==> config.mk <==
export PLATFORM = ihp-sg13g2
export DESIGN_NAME = seq_div
export DESIGN_NICKNAME = d
export VERILOG_FILES = /design/src/rtl/arith_pkg.sv /design/src/rtl/div_step.sv /design/src/rtl/seq_div.sv
export SDC_FILE = /design/constraint.sdc
export NUM_CORES = 1
export LEC_CHECK = 0
export BUFFER_PORTS_ARGS = -buffer_cell sg13g2_buf_2
export CAP_MARGIN = 15
export CORE_MARGIN = 20
export CORE_UTILIZATION = 30
export CTS_BUF_LIST = sg13g2_buf_16
export CTS_CLUSTER_DIAMETER = 100
export CTS_CLUSTER_SIZE = 5
export DETAILED_ROUTE_END_ITERATION = 10
export GPL_ROUTABILITY_DRIVEN = 0
export GPL_TIMING_DRIVEN = 0
export PLACE_DENSITY = 0.53
export SYNTH_ARGS = -nofsm -noshare
export SYNTH_HDL_FRONTEND = slang
export SYNTH_HIERARCHICAL = 1
export SYNTH_SLANG_ARGS = --single-unit
==> constraint.sdc <==
create_clock -name clk -period 2.2 [get_ports clk]
set_clock_uncertainty 0.1 [all_clocks]
set_input_delay 0.11 -clock clk [delete_from_list [all_inputs] [get_ports clk]]
set_output_delay 0.11 -clock clk [all_outputs]
set_load 0.05 [all_outputs]
==> src/rtl/arith_pkg.sv <==
// Shared arithmetic datapath types.
// Divider FSM states and packed {rem, quo} result.
package arith_pkg;

  localparam int ARITH_DATA_WIDTH = 32;

  typedef enum logic [1:0] {
    IDLE,
    CALC,
    FIX,
    DONE
  } div_state_t;

  typedef struct packed {
    logic [ARITH_DATA_WIDTH-1:0] rem;
    logic [ARITH_DATA_WIDTH-1:0] quo;
  } div_res_t;

endpackage

==> src/rtl/div_step.sv <==
// One restoring-division step: shift in a dividend bit,
// trial-subtract the divisor, keep or restore.
module div_step #(
  parameter int W = 32
) (
  input  logic [W-1:0] rem,
  input  logic         bit_in,
  input  logic [W-1:0] dvs,
  output logic [W-1:0] rem_nxt,
  output logic         q_bit
);

  logic [W:0]   part;
  logic [W+1:0] diff;
  logic         unused_hi;

  assign part = {rem, bit_in};
  assign diff = {1'b0, part} - {2'b00, dvs};

  // Borrow out of the W+1 bit subtract means "restore".
  assign q_bit     = ~diff[W+1];
  assign rem_nxt   = q_bit ? diff[W-1:0] : part[W-1:0];
  assign unused_hi = diff[W];

endmodule

==> src/rtl/seq_div.sv <==
// Sequential radix-2 restoring divider, signed/unsigned,
// result packed {remainder, quotient}.
module seq_div
  import arith_pkg::*;
#(
  parameter int DATA_WIDTH = ARITH_DATA_WIDTH
) (
  input  logic                    clk,
  input  logic                    rst,
  input  logic                    i_valid,
  output logic                    o_ready,
  input  logic [DATA_WIDTH-1:0]   i_a,
  input  logic [DATA_WIDTH-1:0]   i_b,
  input  logic                    i_signed,
  output logic                    o_valid,
  input  logic                    i_ready,
  output logic [2*DATA_WIDTH-1:0] o_c
);

  localparam int W  = DATA_WIDTH;
  localparam int CW = $clog2(W) + 1;
  localparam logic [W-1:0] MIN_NEG = {1'b1, {(W-1){1'b0}}};

  div_state_t state, state_nxt;

  logic [CW-1:0]  cnt;
  logic [W-1:0]   dvd;
  logic [W-1:0]   dvs;
  logic [W-1:0]   rem;
  logic [W-1:0]   quo;
  logic [W-1:0]   a_raw;
  logic           neg_q;
  logic           neg_r;
  logic           dbz;
  logic           ovf;
  logic [2*W-1:0] res;

  logic [W-1:0] rem_nxt;
  logic         q_bit;
  logic         a_neg;
  logic         b_neg;
  logic         accept;

  assign a_neg  = i_signed & i_a[W-1];
  assign b_neg  = i_signed & i_b[W-1];
  assign accept = (state == IDLE) && i_valid;

  div_step #(.W(W)) u_step (
    .rem     (rem),
    .bit_in  (dvd[W-1]),
    .dvs     (dvs),
    .rem_nxt (rem_nxt),
    .q_bit   (q_bit)
  );

  always_ff @(posedge clk) begin
    if (rst) state <= IDLE;
    else     state <= state_nxt;
  end

  always_comb begin
    state_nxt = state;
    unique case (state)
      IDLE: if (i_valid)    state_nxt = CALC;
      CALC: if (cnt[CW-1])  state_nxt = FIX;
      FIX:                  state_nxt = DONE;
      DONE: if (i_ready)    state_nxt = IDLE;
      default:              state_nxt = IDLE;
    endcase
  end

  always_comb begin
    o_ready = (state == IDLE);
    o_valid = (state == DONE);
  end

  // Counter runs W-1 .. 0 doing steps, then one drain edge at -1.
  always_ff @(posedge clk) begin
    if (rst) begin
      cnt   <= '0;
      dvd   <= '0;
      dvs   <= '0;
      rem   <= '0;
      quo   <= '0;
      a_raw <= '0;
      neg_q <= 1'b0;
      neg_r <= 1'b0;
      dbz   <= 1'b0;
      ovf   <= 1'b0;
      res   <= '0;
    end else if (accept) begin
      cnt   <= CW'(W-1);
      dvd   <= a_neg ? (~i_a + 1'b1) : i_a;
      dvs   <= b_neg ? (~i_b + 1'b1) : i_b;
      rem   <= '0;
      quo   <= '0;
      a_raw <= i_a;
      neg_q <= a_neg ^ b_neg;
      neg_r <= a_neg;
      dbz   <= (i_b == '0);
      ovf   <= i_signed && (i_a == MIN_NEG) && (i_b == '1);
    end else if (state == CALC) begin
      cnt <= cnt - 1'b1;
      if (!cnt[CW-1]) begin
        rem <= rem_nxt;
        quo <= {quo[W-2:0], q_bit};
        dvd <= {dvd[W-2:0], 1'b0};
      end
    end else if (state == FIX) begin
      unique case (1'b1)
        dbz:     res <= {a_raw, {W{1'b1}}};
        ovf:     res <= {{W{1'b0}}, MIN_NEG};
        default: res <= {neg_r ? (~rem + 1'b1) : rem,
                         neg_q ? (~quo + 1'b1) : quo};
      endcase
    end
  end

  assign o_c = res;

endmodule
# Word-level counts from Yosys, hierarchy flattened

Cells that the tools add are included.

Output and inout bits: 66
Register bits after elaboration: 236
Input port bits: 69
Logic and storage cells: 65

Bitwise gates (word level): 11
Add/subtract/negate cells: 6
Equal/unequal tests: 9
Reduce and logical (&&, ||, !) cells: 11
Muxes and demuxes: 15

Operators by type and width:

| kind                  | count |
|---|---|
| $mux 32               | 8 |
| $add 32x1->32 const B | 4 |
| $not 32->32           | 4 |
| $pmux 64 s2           | 1 |
| $eq 32x32->1 const B  | 2 |
| $sub 33x32->34        | 1 |
| $logic_not 32->1      | 1 |
| $mux 5                | 2 |
| $pmux 2 s4            | 1 |
| $mux 2                | 3 |
| $reduce_and 3->1      | 2 |
| $sub 6x1->6 const B   | 1 |
| $eq 2x2->1 const B    | 2 |
| $ne 2x1->1 const B    | 2 |
| $ne 2x2->1 const B    | 2 |
| $not 1->1             | 4 |
| $reduce_and 2->1      | 2 |
| $logic_and 1x1->1     | 3 |
| $and 1x1->1           | 2 |
| $eq 2x1->1 const B    | 1 |
| $logic_not 2->1       | 1 |
| $reduce_bool 2->1     | 1 |
| $reduce_or 2->1       | 1 |
| $xor 1x1->1           | 1 |

# Longest topological paths before layout

Gate-level depths: netlist (run 1).

Word-level depth: 4
Mapped depth: 17

# Cells and area by module

Netlist (run 1), hierarchy kept.

By module, submodules not included:

| module   | times used | sequential area each (um^2) | area an instance (um^2) | cells each |
|---|---|---|---|---|
| seq_div  | 1          | 11561.4                     | 26945.3                 | 1864 |
| div_step | 1          | 0.0                         | 3429.1                  | 337 |

# Worst setup path after synthesis (run 1)

Ideal clock, no wire load.

Kind: register to register
Start: register rem[4]
End: register rem[19]
Path buffers: 4
Cell stages (with the launch flop): 18
Path slack: 0.188 ns
Data arrival time: 1.785 ns
Period minus slack after synthesis: 2.012 ns
Setup time: 0.126 ns
Cells stage by stage: dfrbpq_1 -> buf_8 -> nand2b_1 -> nand4_1 -> or4_1 -> nand4_1 -> buf_4 -> a22oi_1 -> a21oi_2 -> a21o_2 -> a22oi_1 -> o21ai_1 -> buf_4 -> buf_16 -> nand3_1 -> xnor2_1 -> nand2_1 -> a21oi_1

Cells in the longest elaborated chain, start to end: 2

RTL lines:

| what                   | line           | text |
|---|---|---|
| from (decl)            | seq_div.sv:29  | `logic [W-1:0] rem;` |
| from (signal assigned) | seq_div.sv:105 | `rem <= rem_nxt;` |
| $sub 33x32->34         | div_step.sv:18 | `assign diff = {1'b0, part} - {2'b00, dvs};` |
| $mux 32                | div_step.sv:22 | `assign rem_nxt = q_bit ? diff[W-1:0] : part[W-1:0];` |
| named net rem_nxt[19]  | seq_div.sv:38  | `logic [W-1:0] rem_nxt;` |

The timed path passes the listed nets, and every way through them passes these cells.
A chain may end at the register's enable or synchronous reset.

# Worst setup path after layout (run 1)

Start: register rem[4]
End: register rem[30]

Same word-level chain as after synthesis.

==> flow_summary.ini, run 1 <==
[placement]
io_buffers = 76
place_area_um2 = 33660
hpwl_um = 79930
dp_slack_ns = -0.6947

[final_layout]
drive_above_1_share = 0.1228
fin_nets = 2813
mostFrequentLayoutCell = nand2_1
layout_common_cells = nand2_1, buf_1, tiehi
post-route-util = 0.3743
fin_area_um2 = 37310
area_growth_pct = 22.84
antennaDiodeCount = 0
fill_cells = 6499

[sta]
drv_slew = 0
finalHoldViolCount = 0
timing.fmax_ghz = 0.4063
drv_fanout = 0
timing.final.crit_share = 1.119
whs_ns = 0.03604
relSlewSlack = 0.8381
setup_viol_count_final = 32
worst_slew_pin_slew_ns = 0.4061
fin_crit_ns = 2.461
setup_slack_ns = -0.2610
rsz0062_at_grt = yes

[pwr]
total_leakage_power_nw = 4078
total_power_w = 0.01288
power_density_nw_per_um2 = 345.1
max-vdd-ir-drop_uv = 9510

[outcome]
violations = negative setup slack
status = finished with violations

[worst_setup_path]
cp.required_ns = 2.25
worstSetupEndpointType = register
cp_max_fo = 6
cp-start-kind = register
arrival_ns = 2.51
crit_type = register to register

[floorplanning]
die_w_um = 358.2
taps = 0
start_util = 0.3047
die-area_um2 = 128300
core-area_um2 = 99690
num_rows = 83
die_h_um = 358.2
ios = 135

[logic_synthesis]
synthSimpleGateAreaFrac = 0.2915
yosysWarnings = 4
synth_comb_area_leader = simple AND/OR/NAND/NOR gates
synth-xor-area-share = 0.05113
synth_seq_area_share = 0.3806
synth_compound_area_frac = 0.1509
syn-cell-area_um2 = 30370
ys_seq_elements = 236
avgSynthCellArea_um2 = 13.80
ys.flop_type = dfrbpq_1
synth.distinct_cells = 39
muxShareOfSynthArea = 0.02808
postSynthCellCount = 2201

[cts]
clkLatencyLatePin_ns = 0.28
cts_max_level = 3
clock-sinks = 236
cts_buffer_depth = 3
tritoncts = done
cts-buffers-inserted = 57
clkTransAtPathRegs_ns = 0.02
clock-root-buffer = buf_16

[grt]
groute.usage.overall = 0.09699
grt-ovfl-total = 0
grt_max_degree = 9
antenna_found_initial = 0
first_global_vias = 16980
grt_pass1_wl_um = 137400

[route]
num_vias = 17120
drt_first_iter_violations = 1075
vias_per_cell = 6.235
routed_wirelength_um = 97230
wire_per_inst_um = 35.42
drc = 0
dr.pass1.iters = 5
ant_nets = 0

[worst_hold_path]
min_path_type = primary input to register

[run]
maxCapViolCount = 0
cell type report:
| type | count | area [um^2] | area share |
|---|---|---|---|
| Timing Repair Buffer | 249 | 2466 | 0.06609 |
| Multi-Input combinational cell | 1601 | 15960 | 0.4279 |
| Clock inverter | 3 | 18.14 | 0.0004863 |
| Sequential cell | 236 | 11570 | 0.3101 |
| Tie cell | 236 | 1713 | 0.04591 |
| Buffer | 283 | 2558 | 0.06857 |
| Inverter | 80 | 435.5 | 0.01167 |
| Clock buffer | 57 | 2586 | 0.06930 |
report_power, final:
group | total [W] | switching (W) | internal [W]
Clock | 0.00543 | 0.00167 | 0.00376
Sequential | 0.00614 | 0.0000968 | 0.00605
Combinational | 0.00130 | 0.000831 | 0.000470
Yosys cell counts, types with 6 or more instances:
cell type  count  area, um^2
a21o_1        27       342.9
a21oi_1      210        1905
a221oi_1      36       522.5
a22oi_1       13       141.0
and2_1        38       344.7
and3_1        23       292.1
and4_1        12       174.2
buf_1        170        1234
buf_2         85       771.1
buf_4         20       290.3
buf_8          6       141.5
dfrbpq_1     236       11560
inv_1         80       435.5
mux2_1        47       852.8
nand2_1      327        2373
nand2b_1      38       344.7
nand3_1       76       689.5
nand3b_1      22       279.4
nand4_1       55       598.8
nor2_1       122       885.4
nor2b_1       32       290.3
nor3_1       112        1016
nor3_2         9       147.0
nor4_1        41       446.3
nor4_2        12       261.3
o21ai_1      181        1642
or2_1         18       163.3
or3_1         15       190.5
or4_1         19       275.8
xnor2_1       84        1219
xor2_1        23       333.8
state kept, by name, summed over array words and instances (netlist names):
register  flops
rem          32
neg_r         1
dbz           1
neg_q         1
dvs          32
a_raw        32
quo          32
o_c          64
cnt           6
state         2
dvd          32
ovf           1
through the flow:
stage,cells,TNS [ns]
floorplan,2436,0
CTS,2739,-7.004
global route,2745,-12.28
global placement,2512,-11.80
finish,2745,-5.766
detailed placement,2634,-23.41
cell families after synthesis:
family                    Yosys count
other                               1
DFF                               236
buffers and inverters             363
AOI/OAI and AO/OA                 469
and+or+nand+nor                   978
muxes                              47
xor gates and xnor gates          107
what timing repair did:
action / 4_1_cts / 5_1_grt
resized for setup: 48 / 33
hold endpoints to repair: 42 / 0
pin swaps: 32 / 21
hold buffers: 32 / 0
setup buffers: 13 / 7
endpoints found under the setup margin: 81 / 92
worst paths after layout:
path	to	start	slack, ns	cells after the start
max	rem[30]$_SDFFE_PP0P_	rem[4]$_SDFFE_PP0P_	-0.26	18
min	a_raw[20]$_SDFFE_PP0P_	i_a[20]	0.04	3
max reg2reg	rem[30]$_SDFFE_PP0P_	rem[4]$_SDFFE_PP0P_	-0.26	18
min reg2reg	dvs[16]$_SDFFE_PP0P_	dvs[16]$_SDFFE_PP0P_	0.19	2
critical path: stages, from the launching register on:
cell	delay, ns
dfrbpq_2	0.19
buf_8	0.08
nand2b_1	0.07
nand4_1	0.17
or4_1	0.24
nand4_1	0.07
buf_4	0.11
a22oi_1	0.16
a21oi_2	0.14
a21o_2	0.10
a22oi_1	0.07
o21ai_1	0.14
buf_8	0.13
buf_1	0.12
buf_16	0.10
nand4_1	0.11
xnor2_1	0.11
nand2_1	0.07
a21oi_1	0.07
metal layers:
layer,wire (um),global-route usage,vias to the layer above
Metal1,-,-,8548
Metal2,41980,0.1982,7910
Metal3,50670,0.1841,611
Metal4,3564,0.002545,47
Metal5,1020,0.003282,-
Power figures use the tool's default switching activity.
==> run 2, diff against run 1 <==
--- a/config.mk
+++ b/config.mk
@@ -8,14 +8,15 @@
 export BUFFER_PORTS_ARGS = -buffer_cell sg13g2_buf_2
 export CAP_MARGIN = 15
 export CORE_MARGIN = 20
-export CORE_UTILIZATION = 30
+export CORE_UTILIZATION = 31
 export CTS_BUF_LIST = sg13g2_buf_16
 export CTS_CLUSTER_DIAMETER = 100
 export CTS_CLUSTER_SIZE = 5
 export DETAILED_ROUTE_END_ITERATION = 10
 export GPL_ROUTABILITY_DRIVEN = 0
 export GPL_TIMING_DRIVEN = 0
-export PLACE_DENSITY = 0.53
+export PLACE_DENSITY = 0.55
+export SLEW_MARGIN = 10
 export SYNTH_ARGS = -nofsm -noshare
 export SYNTH_HDL_FRONTEND = slang
 export SYNTH_HIERARCHICAL = 1
==> flow_summary.ini, run 2 (same netlist as run 1, synthesis figures left out) <==
[grt]
grt-ovfl-total = 0
groute.usage.overall = 0.09778
antenna_found_initial = 0
grt_pass1_wl_um = 137100
grt_max_degree = 9
first_global_vias = 16910

[final_layout]
antennaDiodeCount = 0
drive_above_1_share = 0.1300
layout.cells.non_filler = 2761
layout_common_cells = nand2_1, buf_1, tiehi
area_growth_pct = 24.93
fin_nets = 2821
largest_register_ffs = 64
mostFrequentLayoutCell = nand2_1
fin_area_um2 = 37950

[worst_setup_path]
slowest_delay_ns = 0.21
cp_max_fo = 8
crit_type = register to register
crit_chain = nand2b_2, a221oi_1, or4_1, nand4_1, buf_4, a22oi_1, a21oi_2, a21o_2, a22oi_1, o21ai_1, buf_8, buf_16, buf_16, nand2_2, xnor2_1, nand2_1, a21oi_1
critical-path-slowest-cell = a22oi_1
cp.required_ns = 2.26
arrival_ns = 2.51
worstSetupEndpointType = register
cp_top_family = compound AO/OA/AOI/OAI gates
cp-start-kind = register
worst-path-buf-inv = 4

[placement]
dp_cells = 2634
place_area_um2 = 33660
hpwl_um = 79240
io_buffers = 76

[cts]
cts_buffer_depth = 3
clkTransAtPathRegs_ns = 0.02
clkLatencyLatePin_ns = 0.29
cts_max_level = 3
cts-buffers-inserted = 58
tritoncts = done
clock-root-buffer = buf_16
clock-sinks = 236

[route]
wire_per_inst_um = 34.89
drt_first_iter_violations = 1232
drc = 0
wl_metal2_um = 42910
num_vias = 17190
dr.pass1.iters = 5
ant_nets = 0
wl_metal4_um = 3903
vias_per_cell = 6.225
routed_wirelength_um = 96340
dr_wl_metal3_um = 48900

[floorplanning]
start_util = 0.3136
die_w_um = 353.0
ios = 135
die-area_um2 = 124600
num_rows = 82
die_h_um = 353.0
core-area_um2 = 96860
taps = 0

[sta]
setup_slack_ns = -0.2425
relSlewSlack = 0.8501
whs_ns = 0.04653
drv_slew = 0
fin_crit_ns = 2.443
timing.final.crit_share = 1.110
rsz0062_at_grt = yes
finalHoldViolCount = 0
setup_viol_count_final = 33
drv_fanout = 0
timing.fmax_ghz = 0.4094
worst_slew_pin_slew_ns = 0.3759

[pwr]
power_density_nw_per_um2 = 356.9
total_leakage_power_nw = 3875
max-vdd-ir-drop_uv = 25110

[outcome]
status = finished with violations
violations = negative setup slack

[worst_hold_path]
min_path_type = primary input to register

[run]
maxCapViolCount = 0
## run 2: cell types whose count changed in the layout (fill, tap and decap cells not counted), moves of 2 or more
| cell | before | now |
|---|---|---|
| inv_4 | 0 | 2 |
| nand2_1 | 314 | 306 |
| buf_4 | 23 | 20 |
| dfrbpq_1 | 231 | 233 |
| nor2_1 | 119 | 121 |
| buf_2 | 179 | 186 |
| nor2_2 | 4 | 2 |
| dlygate4sd3_1 | 32 | 44 |
| buf_1 | 284 | 271 |
| dfrbpq_2 | 5 | 3 |
| nand2_2 | 13 | 21 |
| buf_16 | 64 | 73 |
| buf_8 | 7 | 10 |
## run 2: what timing repair did
action / 4_1_cts / 5_1_grt
gates resized for setup: 41 / 52
setup endpoints to repair: 91 / 86
setup buffers: 12 / 4
hold buffers: 44 / 0
pin swaps: 27 / 28
endpoints found under the hold margin: 55 / 0
## run 2: layer usage
metal	vias to the layer above	track usage	part of all wire
Metal2	7975	0.2089	0.45
Metal3	622	0.1788	0.51
Metal5	-	0.002056	0.0064
Metal1	8571	-	-
Metal4	20	0.003459	0.041
## run 2: final timing paths
kind / cells past startpoint / start / to / slack (ns)
max: 17 / dvd[31]$_SDFFE_PP0P_ / rem[14]$_SDFFE_PP0P_ / -0.24
min: 4 / i_b[20] / dvs[20]$_SDFFE_PP0P_ / 0.05
max reg2reg: 17 / dvd[31]$_SDFFE_PP0P_ / rem[14]$_SDFFE_PP0P_ / -0.24
min reg2reg: 2 / dvs[16]$_SDFFE_PP0P_ / dvs[16]$_SDFFE_PP0P_ / 0.20
## run 2: stage by stage
| step | worst slack, ns | util | power [W] | TNS (ns) |
|---|---|---|---|---|
| after detailed placement | -0.6261 | 0.3475 | 0.007378 | -23.95 |
| after global placement | -0.3881 | 0.3383 | 0.007271 | -10.60 |
| after CTS | -0.2286 | 0.3890 | 0.01351 | -5.990 |
| after global routing | -0.4200 | 0.3918 | 0.01387 | -11.60 |
| after floorplan | 0.1884 | - | 0.006930 | 0 |
| final | -0.2425 | 0.3918 | 0.01354 | -6.674 |
## run 2: where the power goes
group	internal (W)	switching (W)
Combinational	0.000483	0.000834
Sequential	0.00604	0.0000993
Clock	0.00429	0.00179
Total	0.0108	0.00272
## run 2: worst reg2reg max path: cells and delay by family, from the launching register on
family                    cells  stage delay, ns
xor gates and xnor gates      1            0.12
DFF                           1            0.20
and+or+nand+nor               5            0.51
buffers and inverters         4            0.43
AOI/OAI and AO/OA             7            0.97
## run 2: final cells by class
cell class / instances / area, um^2
fillers: 6240 / 58910
multi-input cells: 1601 / 15990
flip-flops and latches: 236 / 11570
clock buffers: 65 / 2948
repair buffers: 256 / 2680
plain buffers: 283 / 2582
tie cells: 236 / 1713
inverters: 80 / 435.5
clock inverters: 4 / 34.47
